File: src/rtl/sort_controller.sv
`default_nettype none
// ============================================================================
// Module   : sort_controller
// Purpose  : Sequencer for an N-entry in-place ascending exchange sort, with a
//            single-entry readback path.
// Revision : 1.0
// ============================================================================
module sort_controller #(
    parameter int N  = 8,
    parameter int AW = 3
) (
    input  logic          clk,
    input  logic          reset,
    input  logic          start,
    input  logic          rd_req,
    input  logic [AW-1:0] rd_addr,
    input  logic          AgtB,
    input  logic          zi,
    input  logic          zj,
    output logic          EA,
    output logic          EB,
    output logic          WR,
    output logic          Csel,
    output logic          Bout,
    output logic          Li,
    output logic          Lj,
    output logic          Ei,
    output logic          Ej,
    output logic          Rd,
    output logic [AW-1:0] i_in,
    output logic [AW-1:0] j_in,
    output logic          busy,
    output logic          done,
    output logic          rd_valid,
    output logic          err
);

    localparam logic [AW-1:0] c_zero   = '0;
    localparam logic [AW-1:0] c_one    = AW'(1);
    localparam logic [AW-1:0] c_two    = AW'(2);
    localparam logic [AW-1:0] c_last_j = AW'(N - 1);
    localparam logic [AW-1:0] c_last_i = AW'(N - 2);

    typedef enum logic [3:0] {
        IDLE  = 4'd0,
        INIT  = 4'd1,
        LOAD  = 4'd2,
        CMP   = 4'd3,
        SWAP1 = 4'd4,
        SWAP2 = 4'd5,
        NEXTJ = 4'd6,
        NEXTI = 4'd7,
        DONE  = 4'd8,
        RDLD  = 4'd9,
        RD    = 4'd10
    } state_t;

    state_t        state_q, state_d;
    logic [AW-1:0] i_cnt_q, i_cnt_d;
    logic [AW-1:0] j_cnt_q, j_cnt_d;
    logic          err_q, err_d;

    logic          ea_q, ea_d, eb_q, eb_d, wr_q, wr_d, csel_q, csel_d;
    logic          bout_q, bout_d, li_q, li_d, lj_q, lj_d, ei_q, ei_d;
    logic          ej_q, ej_d, rd_q, rd_d, busy_q, busy_d, done_q, done_d;
    logic          rd_valid_q, rd_valid_d;
    logic [AW-1:0] i_in_q, i_in_d, j_in_q, j_in_d;

    // The i==0 flag carries no information the shadow counters lack.
    logic          unused_zi;
    assign unused_zi = zi;

    always_comb begin
        state_d = state_q;
        i_cnt_d = i_cnt_q;
        j_cnt_d = j_cnt_q;
        err_d   = err_q;
        case (state_q)
            IDLE: begin
                if (start) begin
                    state_d = INIT;
                end else if (rd_req) begin
                    state_d = RDLD;
                end
            end
            RDLD:  state_d = RD;
            RD:    state_d = IDLE;
            INIT: begin
                i_cnt_d = c_zero;
                j_cnt_d = c_one;
                state_d = LOAD;
            end
            LOAD: begin
                if (zj) begin
                    err_d = 1'b1;
                end
                state_d = CMP;
            end
            CMP:   state_d = AgtB ? SWAP1 : NEXTJ;
            SWAP1: state_d = SWAP2;
            SWAP2: state_d = NEXTJ;
            NEXTJ: begin
                if (j_cnt_q == c_last_j) begin
                    state_d = NEXTI;
                end else begin
                    j_cnt_d = j_cnt_q + c_one;
                    state_d = LOAD;
                end
            end
            NEXTI: begin
                if (i_cnt_q == c_last_i) begin
                    state_d = DONE;
                end else begin
                    i_cnt_d = i_cnt_q + c_one;
                    j_cnt_d = i_cnt_q + c_two;
                    state_d = LOAD;
                end
            end
            DONE:    state_d = IDLE;
            default: state_d = IDLE;
        endcase
    end

    // Outputs are decoded from the upcoming state and registered, so each
    // state presents its controls for exactly the cycle it is resident.
    always_comb begin
        ea_d       = 1'b0;
        eb_d       = 1'b0;
        wr_d       = 1'b0;
        csel_d     = 1'b0;
        bout_d     = 1'b0;
        li_d       = 1'b0;
        lj_d       = 1'b0;
        ei_d       = 1'b0;
        ej_d       = 1'b0;
        rd_d       = 1'b0;
        done_d     = 1'b0;
        rd_valid_d = 1'b0;
        i_in_d     = c_zero;
        j_in_d     = c_zero;
        busy_d     = (state_d != IDLE);
        case (state_d)
            RDLD: begin
                li_d   = 1'b1;
                i_in_d = rd_addr;
            end
            RD: begin
                rd_d       = 1'b1;
                rd_valid_d = 1'b1;
            end
            INIT: begin
                li_d   = 1'b1;
                lj_d   = 1'b1;
                i_in_d = c_zero;
                j_in_d = c_one;
            end
            LOAD: begin
                ea_d = 1'b1;
                eb_d = 1'b1;
            end
            SWAP1: begin
                wr_d   = 1'b1;
                csel_d = 1'b1;
                bout_d = 1'b1;
            end
            SWAP2: wr_d = 1'b1;
            NEXTJ: ej_d = (j_cnt_d != c_last_j);
            NEXTI: begin
                ei_d   = (i_cnt_d != c_last_i);
                lj_d   = (i_cnt_d != c_last_i);
                j_in_d = (i_cnt_d != c_last_i) ? (i_cnt_d + c_two) : c_zero;
            end
            DONE:    done_d = 1'b1;
            default: busy_d = (state_d != IDLE);
        endcase
    end

    always_ff @(posedge clk or posedge reset) begin
        if (reset) begin
            state_q    <= IDLE;
            i_cnt_q    <= c_zero;
            j_cnt_q    <= c_zero;
            err_q      <= 1'b0;
            ea_q       <= 1'b0;
            eb_q       <= 1'b0;
            wr_q       <= 1'b0;
            csel_q     <= 1'b0;
            bout_q     <= 1'b0;
            li_q       <= 1'b0;
            lj_q       <= 1'b0;
            ei_q       <= 1'b0;
            ej_q       <= 1'b0;
            rd_q       <= 1'b0;
            busy_q     <= 1'b0;
            done_q     <= 1'b0;
            rd_valid_q <= 1'b0;
            i_in_q     <= c_zero;
            j_in_q     <= c_zero;
        end else begin
            state_q    <= state_d;
            i_cnt_q    <= i_cnt_d;
            j_cnt_q    <= j_cnt_d;
            err_q      <= err_d;
            ea_q       <= ea_d;
            eb_q       <= eb_d;
            wr_q       <= wr_d;
            csel_q     <= csel_d;
            bout_q     <= bout_d;
            li_q       <= li_d;
            lj_q       <= lj_d;
            ei_q       <= ei_d;
            ej_q       <= ej_d;
            rd_q       <= rd_d;
            busy_q     <= busy_d;
            done_q     <= done_d;
            rd_valid_q <= rd_valid_d;
            i_in_q     <= i_in_d;
            j_in_q     <= j_in_d;
        end
    end

    assign EA       = ea_q;
    assign EB       = eb_q;
    assign WR       = wr_q;
    assign Csel     = csel_q;
    assign Bout     = bout_q;
    assign Li       = li_q;
    assign Lj       = lj_q;
    assign Ei       = ei_q;
    assign Ej       = ej_q;
    assign Rd       = rd_q;
    assign i_in     = i_in_q;
    assign j_in     = j_in_q;
    assign busy     = busy_q;
    assign done     = done_q;
    assign rd_valid = rd_valid_q;
    assign err      = err_q;

endmodule
`default_nettype wire
File: config.mk
export PLATFORM = ihp-sg13g2
export DESIGN_NAME = sort_controller
export DESIGN_NICKNAME = d
export VERILOG_FILES = /design/src/rtl/sort_controller.sv
export SDC_FILE = /design/constraint.sdc
export NUM_CORES = 1
export LEC_CHECK = 0
export ABC_AREA = 0
export BUFFER_PORTS_ARGS = -buffer_cell sg13g2_buf_2
export CELL_PAD_IN_SITES_DETAIL_PLACEMENT = 0
export CELL_PAD_IN_SITES_GLOBAL_PLACEMENT = 2
export CORE_AREA = 18 18 103 106
export DETAILED_ROUTE_END_ITERATION = 16
export DIE_AREA = 0 0 121 124
export GPL_ROUTABILITY_DRIVEN = 0
export HOLD_SLACK_MARGIN = 0.02
export PLACE_DENSITY_LB_ADDON = 0.1
export SYNTH_ARGS = -nofsm -noshare
export SYNTH_HDL_FRONTEND = slang
export SYNTH_SLANG_ARGS = --single-unit
File: constraint.sdc
create_clock -name clk -period 1.4 [get_ports clk]
set_input_delay 0.28 -clock clk [delete_from_list [all_inputs] [get_ports clk]]
set_output_delay 0.28 -clock clk [all_outputs]
set_load 0.01 [all_outputs]
Word-level counts from Yosys, hierarchy flattened
Cells that the tools add are included.
{ "totals": {"memories": 0, "out_inout_bits": 20, "register_bits": 27, "inputBits": 10, "rom_bits": 0, "latchBits": 0, "ram_bits": 0} }
{ "op_classes": {"n_mul": 0, "shifts": 0, "eq_ne": 21, "div": 0, "reduce_logical": 5, "add_sub_neg": 4, "n_mux": 23, "n_lt_le_gt_ge": 0, "n_bitwise": 0} }
{ "ops": {"columns": ["op", "count"], "rows": [
  ["$pmux 4 s9", 1],
  ["$eq 4x3->1 const B", 8],
  ["$mux 3", 6],
  ["$eq 4x4->1 const B", 4],
  ["$eq 4x2->1 const B", 3],
  ["$mux 4", 3],
  ["$pmux 3 s2", 2],
  ["$pmux 3 s3", 1],
  ["$eq 4x1->1 const B", 2],
  ["$mux 1", 8],
  ["$add 3x1->3 const B", 2],
  ["$add 3x2->3 const B", 2],
  ["$eq 3x3->1 const B", 2],
  ["$ne 3x3->1 const B", 2],
  ["$logic_not 4->1", 1],
  ["$reduce_bool 4->1", 1],
  ["$reduce_or 2->1", 2],
  ["$mux 2", 1],
  ["$pmux 1 s2", 1],
  ["$reduce_and 2->1", 1]
]} }

Depth between registers and ports, before layout
Gate-level depths: netlist of run 1.
{ "depth": {"word_depth": 6, "depth_mapped": 7, "ltp_nobuf": 5} }

Worst setup path after synthesis of run 1
Ideal clock, no wire load.
{ "synth_path": {"kind": "reg-to-reg", "from": "register state_q[2]", "to": "register j_in_q[2], in the netlist j_in[2]", "stages_incl_launch_ff": 6, "required_ns": 1.275, "t_arrival_ns": 0.883, "path_slack_ns": 0.392, "period_less_slack_ns": 1.008, "cell_sequence": "dfrbpq_1 -> nor2b_2 -> nand4_1 -> mux2_1 -> o21ai_1 -> nor2b_1"} }
{ "synth_via": {"elab_chain_cells": 5} }
{ "synth_rtl": {"columns": ["element", "line", "rtl"], "rows": [
  ["from (decl)", "58", "state_t state_q, state_d;"],
  ["from (signal assigned)", "200", "state_q <= state_d;"],
  ["$eq 4x3->1 (tied with other cells)", "78", "case (state_q)"],
  ["$pmux 3 s2 / $mux 4 (equally long branches)", "78, 80", null],
  ["$add 3x2->3 (tied with other cells)", "171", "j_in_d = (i_cnt_d != c_last_i) ? (i_cnt_d + c_two) : c_zero;"],
  ["$mux 3 (tied with other cells)", "171", null],
  ["$pmux 3 s2 *", "142", "case (state_d)"],
  ["via j_in_d[2]", "67", "logic [AW-1:0] i_in_q, i_in_d, j_in_q, j_in_d;"],
  ["to (signal assigned)", "198", "j_in_q <= c_zero;"],
  ["to (signal assigned)", "218", "j_in_q <= j_in_d;"],
  ["to (decl)", "67", null]
]} }
Mark *: on every way through the listed nets, which the timed path passes. The rest lies on a longest branch.
A chain may end at the register's enable or synchronous reset.

Worst setup path after layout of run 1
{ "layout_path": {"from": "register state_q[2]", "to": "register lj_q, in the netlist Lj"} }
{ "layout_via": {"elab_chain_cells": 5} }
{ "layout_rtl": {"columns": ["element", "line", "rtl"], "rows": [
  ["$mux 4", "82", "end else if (rd_req) begin"],
  ["$mux 4", "80", "if (start) begin"],
  ["$pmux 4 s9", "78", null],
  ["$eq 4x3->1 / $eq 4x1->1 (equally long branches)", "142", null],
  ["$pmux 1 s2 *", "142", null],
  ["via lj_d", "64", "logic bout_q, bout_d, li_q, li_d, lj_q, lj_d, ei_q, ei_d;"],
  ["to (signal assigned)", "210", "lj_q <= lj_d;"],
  ["to (decl)", "64", null]
]} }
Marked as above.

==> parameters.txt, run 1 <==
Parameter                              Value

Timing
  Final hold viol count    0
  Final setup violation count    0
  Transition time at the pin with the least slew margin    321 ps
  Setup TNS    0 ps
  Pins over their fanout limit    0
  Layout Skew    7.47 ps
  Worst relative slew slack    87.2%
  Peak Freq    0.845 GHz
  RSZ-0062 raised after global routing    no
  Final worst-path cycle share    84.5%
  Smallest setup slack after layout    217 ps
  Final Max Slew Viols    0
  Fin crit period    1180 ps

Run status
  Run status    complete, no violations

Critical path
  Required time of the worst setup path    1480 ps
  Startpoint-to-endpoint class of the critical path    reg2reg
  Origin of the worst setup path    state_q[2]
  Max Fanout on Critical Path    8
  Arrival @ worst endpoint    1270 ps
  Maximum cell stage delay along the critical path    270 ps
  Cell with the largest stage delay on the worst path    sg13g2_dfrbpq_1
  Cell breakdown of the critical path    nor2b_2 > nand4_1 > xnor2_1 > nor3_1 > o21ai_1
  Crit path buf inv count    0
  Beginning of the worst register-to-register path    state_q[2]
  Sort of element at the end of the critical path    flip-flop
  Category of the worst setup path launch point    flip-flop
  Crit-path leading delay family    simple AND/OR/NAND/NOR gates

Worst hold path
  Launch instance of the worst min-delay path    rd_addr[0]
  Worst Hold Class    in2reg

Clock network
  Insertion delay of the later-clocked pin in the worst-skew pair    200 ps
  Postcts setup bufs    0
  CTS sink cnt    27
  Root buffer cell    sg13g2_buf_4
  Reg clk slew, reported paths    50 ps
  Clock buffer depth    2
  Number of buffers inserted by hold repair at cts    0
  Level count of the clock H-tree    2
  CTS buffer count    5
  Clock tree from TritonCTS    done
  Gates resized, CTS repair    0

Finish
  Final Core Density    38.2%
  Post-layout net count    197
  Count of fill cells added during filler insertion    480
  Area used by sequential logic in the layout    0.00132 mm2
  Area used by multi-input combinational logic    971 um2
  Fraction of layout cells with a size suffix above 1    19.4%
  Area added between synthesis and finish    15.8%
  Diode count    0

Power
  Relative contribution of sequential cells to total power    54.7%
  Share of power burned in combinational logic    34.1%
  Sw Ratio    29.4%
  Switching power summed over all nets    0.777 mW
  Total power divided by cell area    943 mW/mm2
  Worst ir drop on vdd    4.82 mV
  Clock Power Share    11.2%
  Static power due to leakage    293 nW
  Cell internal pwr    1.87 mW

Detailed routing
  Post-Route WL    4.56 mm
  Routed length on Metal2    2.46 mm
  Final ANT Viol Nets    0
  Total Metal3 wirelength after detailed routing    2.08 mm
  Iter 0 DRT Violations    35
  First-pass DRT Iterations    4
  Total number of vias    1,128
  Number of vias per cell after detailed routing    6.06
  Final routed DRC violation total    0
  Wire length on Metal4    16 um
  Wirelength per Cell    24.5 um
  Uppermost signal routing layer after detailed routing    Metal5

Global route
  Sum of overflow across all layers after global routing    0
  Global-route wire length before repair    7.35 mm
  Pin count of the biggest net entering global routing    9
  GRT Total Usage    4.48%
  Initial antenna violation count    0
  Via count of the first global-routing pass    1,188

Floorplan
  Area inside the core boundary    0.00734 mm2
  Num ports    30
  Die height    124 um
  Area of the die    0.0150 mm2
  Die span in x    121 um
  Number of well-tap cells placed    0
  Starting Density    33.0%
  Std cell rows    23

Place
  Count of input and output buffers    28
  DP Worst Slack    220 ps
  Half-perimeter wire length after detailed placement    3.56 mm

Synthesis
  Number of register bits inferred by synthesis    27
  Cell count after synthesis    146
  Mean Syn Cell Area    16.6 um2
  Post-Syn Area    0.00242 mm2
  Sequential share of the synthesized area    54.6%
  Number of distinct standard cells referenced by the synthesized netlist    26
  Number of warnings printed during yosys synthesis    1
  Net count after synthesis    156

Job
  Number of max-cap violations    0
-- state kept, by name, summed over array words and instances, names as in the netlist, 3 cells and up --
name and flops:
i_cnt_q 3, j_in 3, j_cnt_q 3, state_q 4, i_in 3
-- placed cells by master (no fill, tap or decap) --
master,n
sg13g2_nor4_1,4
sg13g2_nor3_1,8
sg13g2_buf_2,28
sg13g2_mux2_1,1
sg13g2_nand2b_1,6
sg13g2_dfrbpq_1,27
sg13g2_xor2_1,2
sg13g2_buf_4,5
sg13g2_or4_1,1
sg13g2_and2_1,10
sg13g2_o21ai_1,12
sg13g2_a22oi_1,1
sg13g2_inv_1,10
sg13g2_buf_8,1
sg13g2_a21oi_1,10
sg13g2_xnor2_1,2
sg13g2_nand2_1,10
sg13g2_nand3_1,3
sg13g2_nor2b_2,1
sg13g2_nand3b_1,4
sg13g2_nand4_1,5
sg13g2_buf_1,15
sg13g2_nor4_2,1
sg13g2_nor2_1,10
sg13g2_a21o_1,1
sg13g2_nor2b_1,3
sg13g2_or2_1,2
sg13g2_or3_1,3
-- layout make-up --
| cell class | count | area share [%] |
|---|---|---|
| clock inverters | 1 | 0.194 |
| inverters | 9 | 1.75 |
| multi-input cells | 100 | 34.6 |
| repair buffers | 44 | 13.8 |
| clock buffers | 5 | 2.59 |
| flip-flops and latches | 27 | 47.1 |
-- worst paths after layout --
| path | endpoint | slack, ps | cells past startpoint |
|---|---|---|---|
| hold / removal | i_in[0] | 230 | 2 |
| setup / recovery | Lj | 220 | 5 |
| setup reg to reg | Lj | 220 | 5 |
| max in group asynchronous | i_cnt_q[1] | 670 | 3 |
| min in group asynchronous | state_q[0] | 410 | 2 |
| hold reg to reg | err | 290 | 1 |
-- synth_stat cells, drive strengths merged --
library cell | count | area, um2
dfrbpq | 27 | 1320
o21ai | 12 | 109
a21oi | 10 | 90.7
and2 | 10 | 90.7
buf | 10 | 81.6
nand2 | 10 | 72.6
nor2 | 10 | 72.6
inv | 9 | 49.0
nor3 | 8 | 72.6
nand2b | 6 | 54.4
nand4 | 5 | 54.4
nor4 | 5 | 65.3
nand3b | 4 | 50.8
nor2b | 4 | 39.9
nand3 | 3 | 27.2
or3 | 3 | 38.1
or2 | 2 | 18.1
xnor2 | 2 | 29.0
xor2 | 2 | 29.0
a21o | 1 | 12.7
a22oi | 1 | 10.8
mux2 | 1 | 18.1
or4 | 1 | 14.5
-- metal layers --
| layer | GRT usage (%) | up-vias |
|---|---|---|
| Metal1 | - | 600 |
| Metal2 | 11.1 | 518 |
| Metal5 | 0 | - |
| Metal4 | 0 | 2 |
| Metal3 | 7.20 | 8 |
-- cells by family after synthesis --
logic type,Yosys count,share of synthesized area [%]
buffers and inverters,19,5.39
flip-flops,27,54.6
AND/OR/NAND/NOR,71,27.7
XOR/XNOR,4,2.40
multiplexers,1,0.749
AO/OA/AOI/OAI,24,9.21
-- stage by stage --
stage / area [um2] / std cells / power (mW) / hold slack [ps]
after floorplan: 2420 / 146 / 2.08 / 289
after global placement: 2730 / 180 / 2.38 / 275
after detailed placement: 2730 / 180 / 2.37 / 276
after CTS: 2810 / 186 / 2.67 / 224
after global routing: 2810 / 186 / 2.83 / 215
final: 2810 / 186 / 2.65 / 233
-- power groups by stage --
stage	Sequential, mW	Clock (mW)	Combinational, mW
3_5_place_dp	1.46	0	0.908
2_1_floorplan	1.44	0	0.642
4_1_cts	1.45	0.312	0.912
6_report	1.45	0.296	0.902
5_1_grt	1.47	0.340	1.03
3_3_place_gp	1.46	0	0.912
Note: power is estimated with default switching activity, not from simulation.
==> run 2, diff against run 1 <==
Settings changed: ABC_AREA 0 to 1, CORE_AREA 18 18 103 106 to 18 18 100 103, DIE_AREA 0 0 121 124 to 0 0 118 121.
Clock period 1.4 ns to 1.2 ns, I/O delays scaled along.
==> run 2 against run 1 <==
Net effect:
- wire length fell by 19%
- worst hold slack got worse by 40 ps
- first-iteration DRC count is 140% higher
- clock-buffer cell count stayed put
- final area fell by 7.0%
- clock power grew 15%
- final cell count shrank 5.9%
- via count is 14% lower
- critical endpoint unchanged
==> parameters.txt, run 2 <==
Parameter                              Value

Finish
  Most frequent standard cell in the layout excluding fill and tap cells    sg13g2_buf_2
  Most flops, register    state_q
  Fraction of layout cells with a size suffix above 1    30.3%
  Leading cell types in the layout, fill and taps excluded    sg13g2_buf_2, sg13g2_dfrbpq_1, sg13g2_nand2_1
  Final instance area    0.00261 mm2
  Post-layout net count    186
  Number of flip-flops in the largest register    4
  Count of fill cells added during filler insertion    458
  Diode count    0
  Area added between synthesis and finish    17.9%

Critical path
  Maximum cell stage delay along the critical path    250 ps
  Cell with the largest stage delay on the worst path    sg13g2_dfrbpq_1
  Cell breakdown of the critical path    inv_2 > nand2_2 > nor2_2 > nand2_1 > nand2_1 > nand2_1 > nand2_1 > nand2_2 > nor2b_2 > nand2_1
  Max Fanout on Critical Path    6
  Arrival @ worst endpoint    1170 ps
  WP depth    10
  Required time of the worst setup path    1280 ps
  Path depth of the worst reg2reg path    10
  Sort of element at the end of the critical path    flip-flop
  Most common cell on crit path    sg13g2_nand2_1
  Startpoint-to-endpoint class of the critical path    reg2reg
  Category of the worst setup path launch point    flip-flop
  Crit path buf inv count    1
  Crit-path leading delay family    simple AND/OR/NAND/NOR gates

Global route
  Sum of overflow across all layers after global routing    0
  GR Layer Usage Metal2    10.5%
  Initial antenna violation count    0
  Pin count of the biggest net entering global routing    9
  Layer carrying the most global-route usage    Metal2
  Via count of the first global-routing pass    982
  Metal3 usage    5.91%
  GRT Total Usage    3.94%
  Metal4 Usage GRT    0%
  Global-route wire length before repair    6.02 mm

Power
  Worst ir drop on vdd    3.39 mV
  Static power due to leakage    267 nW
  Tot Pwr    2.76 mW
  Total power divided by cell area    1060 mW/mm2

Synthesis
  Number of warnings printed during yosys synthesis    1
  Post-Syn Area    0.00221 mm2
  Cell count after synthesis    135
  Net count after synthesis    145
  Number of distinct standard cells referenced by the synthesized netlist    22
  Mean Syn Cell Area    16.4 um2
  Sequential share of the synthesized area    59.8%
  Top-area cell type share of the netlist area    59.8%
  Top post-synthesis cells by count    sg13g2_dfrbpq_1, sg13g2_nand2_1, sg13g2_inv_1
  Library cell with the highest instance count after synthesis    sg13g2_dfrbpq_1
  Number of register bits inferred by synthesis    27
  Top flip-flop cell by instance count after synthesis    sg13g2_dfrbpq_1
  Largest area contributor in the netlist    sg13g2_dfrbpq_1
  Cell types occupying the most area after synthesis    sg13g2_dfrbpq_1, sg13g2_nand2_1, sg13g2_nor2_1, sg13g2_inv_1, sg13g2_nand3_1

Clock network
  Root buffer cell    sg13g2_buf_4
  Insertion delay of the later-clocked pin in the worst-skew pair    200 ps
  Clock tree from TritonCTS    done
  CTS sink cnt    27
  Level count of the clock H-tree    2
  CTS buffer count    5
  Clock buffer depth    2
  Reg clk slew, reported paths    50 ps

Run status
  Run status    complete, no violations

Floorplan
  Die span in x    118 um
  Num ports    30
  Starting Density    32.6%
  Area inside the core boundary    0.00679 mm2
  Number of well-tap cells placed    0
  Die height    121 um
  Area of the die    0.0143 mm2
  Std cell rows    22

Detailed routing
  First-pass DRT Iterations    4
  Total number of vias    966
  Final routed DRC violation total    0
  Number of vias per cell after detailed routing    5.52
  Iter 0 DRT Violations    84
  Wirelength per Cell    21.2 um
  Post-Route WL    3.70 mm
  Final ANT Viol Nets    0

Timing
  Fin crit period    1090 ps
  Final worst-path cycle share    90.5%
  Final hold viol count    0
  Transition time at the pin with the least slew margin    189 ps
  Worst relative slew slack    92.5%
  Layout Skew    5.48 ps
  Setup TNS    0 ps
  Pins over their fanout limit    0
  Final setup violation count    0
  Peak Freq    0.921 GHz
  RSZ-0062 raised after global routing    no
  Final Max Slew Viols    0

Place
  Placement Cell Area    0.00249 mm2
  Count of input and output buffers    28
  Half-perimeter wire length after detailed placement    2.99 mm

Worst hold path
  Worst Hold Depth    2
  Worst Hold Class    in2reg

Job
  Number of max-cap violations    0
-- run 2: report_power, final --
group	switching (mW)	internal, mW	total [mW]
registers	0.125	1.54	1.67
clock network	0.183	0.157	0.340
logic	0.453	0.302	0.754
total	0.761	2.00	2.76
-- run 2: final timing paths --
kind	from	endpoint	slack [ps]
min in group asynchronous	reset	done	390
hold reg to reg	err	err	290
setup / recovery	state_q[3]	Lj	110
hold / removal	rd_addr[2]	i_in[2]	190
setup reg to reg	state_q[3]	Lj	110
max in group asynchronous	reset	j_cnt_q[1]	600
-- run 2: final cells by class --
class                           instances  area (um2)  area share [%]
Clock buffer                            5        72.6            2.78
Clock inverter                          1        5.44           0.209
Inverter                               20         114            4.38
Multi-Input combinational cell         85         755            28.9
Sequential cell                        27        1320            50.7
Timing Repair Buffer                   37         339            13.0
-- run 2: metal layers --
layer / part of all wire [%] / wire length [um] / vias up
Metal1: - / - / 525
Metal2: 53 / 1960 / 423
Metal3: 44 / 1630 / 18
Metal4: 3.0 / 110 / 0
Metal5: 0 / 0 / -
-- run 2: logic make-up after synthesis --
family,after synthesis,share of synthesized area [%]
simple gates,74,28.9
xor+xnor,1,0.656
flops,27,59.8
buf+inv,23,6.15
compound gates,10,4.50
-- run 2: timing repair --
item	CTS	global route
setup endpoints to repair	0	2
resized for setup	0	0
hold buffers	0	0
setup buffers	0	3
-- run 2: metrics by stage --
stage | hold slack, ps | setup WS [ps] | util, % | cells
finish | 192 | 114 | 38.4 | 175
detailed placement | 275 | 109 | 36.7 | 166
CTS | 183 | 82.9 | 37.9 | 172
floorplan | 291 | 273 | - | 135
global route | 178 | 0.682 | 38.4 | 175
global placement | 274 | 109 | 36.7 | 166
==> run 3, diff against run 2 <==
Settings changed: RECOVER_POWER from default to 25.
==> run 3 against run 2 <==
Net effect:
- register-to-register slack hardly changed
- wire length rose by 0.49%
- utilization down 0.054 points
- largest cell class unchanged
==> parameters.txt, run 3 (same netlist as run 2, synthesis figures left out) <==
Parameter                              Value

Critical path
  Crit path buf inv count    1
  Most common cell on crit path    sg13g2_nand2_1
  Arrival @ worst endpoint    1170 ps
  Cell breakdown of the critical path    inv_2 > nand2_2 > nor2_2 > nand2_1 > nand2_1 > nand2_1 > nand2_1 > nand2_2 > nor2b_2 > nand2_1
  Sort of element at the end of the critical path    flip-flop
  Category of the worst setup path launch point    flip-flop
  Max Fanout on Critical Path    6
  Startpoint-to-endpoint class of the critical path    reg2reg
  Maximum cell stage delay along the critical path    250 ps
  Crit-path leading delay family    simple AND/OR/NAND/NOR gates
  Required time of the worst setup path    1280 ps
  Cell with the largest stage delay on the worst path    sg13g2_dfrbpq_1

Power
  Relative contribution of sequential cells to total power    60.4%
  Share of power burned in combinational logic    27.2%
  Total power divided by cell area    1060 mW/mm2
  Switching power summed over all nets    0.761 mW
  Worst ir drop on vdd    3.39 mV
  Static power due to leakage    267 nW
  Cell internal pwr    2.00 mW
  Sw Ratio    27.6%
  Clock Power Share    12.3%

Detailed routing
  Total number of vias    958
  Post-Route WL    3.72 mm
  Iter 0 DRT Violations    81
  Final routed DRC violation total    0
  Wirelength per Cell    21.3 um
  Number of vias per cell after detailed routing    5.47
  First-pass DRT Iterations    4
  Final ANT Viol Nets    0

Floorplan
  Die span in x    118 um
  Die height    121 um
  Num ports    30
  Number of well-tap cells placed    0
  Area inside the core boundary    0.00679 mm2
  Std cell rows    22
  Starting Density    32.6%
  Area of the die    0.0143 mm2

Finish
  Most frequent standard cell in the layout excluding fill and tap cells    sg13g2_buf_2
  Area added between synthesis and finish    17.7%
  Post-layout net count    186
  Fraction of layout cells with a size suffix above 1    29.1%
  Leading cell types in the layout, fill and taps excluded    sg13g2_buf_2, sg13g2_dfrbpq_1, sg13g2_nand2_1
  Most flops, register    state_q
  Post-route insts no fill    175
  Diode count    0
  Number of flip-flops in the largest register    4
  Count of fill cells added during filler insertion    457

Timing
  Setup TNS    0 ps
  Final hold viol count    0
  Final Max Slew Viols    0
  Fin crit period    1090 ps
  Transition time at the pin with the least slew margin    217 ps
  Pins over their fanout limit    0
  Final worst-path cycle share    90.7%
  Peak Freq    0.919 GHz
  Layout Skew    5.44 ps
  Final setup violation count    0
  Worst relative slew slack    91.3%
  RSZ-0062 raised after global routing    no

Clock network
  CTS buffer count    5
  Number of buffers inserted by hold repair at cts    0
  Insertion delay of the later-clocked pin in the worst-skew pair    200 ps
  CTS sink cnt    27
  Clock tree from TritonCTS    done
  Root buffer cell    sg13g2_buf_4
  Postcts setup bufs    0
  Clock buffer depth    2
  Level count of the clock H-tree    2
  Gates resized, CTS repair    0
  Reg clk slew, reported paths    50 ps

Worst hold path
  Worst Hold Class    in2reg

Global route
  Pin count of the biggest net entering global routing    9
  Via count of the first global-routing pass    982
  Sum of overflow across all layers after global routing    0
  Global-route wire length before repair    6.02 mm
  Initial antenna violation count    0
  GRT Total Usage    3.94%

Place
  Count of input and output buffers    28
  Total instance count after detailed placement    166
  Half-perimeter wire length after detailed placement    2.99 mm

Job
  Number of max-cap violations    0

Run status
  Run status    complete, no violations
run 3: cell count changes in the layout (fill, tap and decap cells not counted):
cell          delta
sg13g2_buf_1     +2
sg13g2_buf_2     -2
run 3: area by class of cell:
cell class / count / area, um2 / area share [%]
timing repair buffer: 37 / 336 / 12.9
inverter: 20 / 114 / 4.39
multi-input combinational: 85 / 755 / 29.0
sequential: 27 / 1320 / 50.8
clock inverter: 1 / 5.44 / 0.209
clock buffer: 5 / 72.6 / 2.79
run 3: power groups by stage:
stage	sequential, mW	clock [mW]	combinational (mW)
6_report	1.67	0.340	0.752
5_1_grt	1.69	0.386	0.869
4_1_cts	1.67	0.355	0.756
3_5_place_dp	1.68	0	0.754
3_3_place_gp	1.68	0	0.758
2_1_floorplan	1.67	0	0.527
run 3: metrics by stage:
step           hold WS [ps]  util [%]  instance area (um2)  setup WS, ps  total power, mW
3_3_place_gp            274      36.7                 2490           109             2.44
5_1_grt                 178      38.4                 2610         0.682             2.94
4_1_cts                 183      37.9                 2570          82.9             2.78
6_report                192      38.4                 2610           112             2.76
2_1_floorplan           291         -                 2210           273             2.20
3_5_place_dp            275      36.7                 2490           109             2.44
run 3: layer usage:
| metal | GRT usage, % | routed length [um] |
|---|---|---|
| Metal5 | 0 | 0 |
| Metal4 | 0 | 86 |
| Metal3 | 5.91 | 1620 |
| Metal2 | 10.5 | 2010 |
run 3: final timing paths:
| path | endpoint | slack, ps | depth (start not counted) | from |
|---|---|---|---|---|
| setup / recovery | Lj | 110 | 10 | state_q[3] |
| hold / removal | i_in[2] | 190 | 2 | rd_addr[2] |
| setup reg to reg | Lj | 110 | 10 | state_q[3] |
| hold reg to reg | err | 290 | 1 | err |
| max in group asynchronous | j_cnt_q[1] | 520 | 3 | reset |
| min in group asynchronous | done | 390 | 2 | reset |
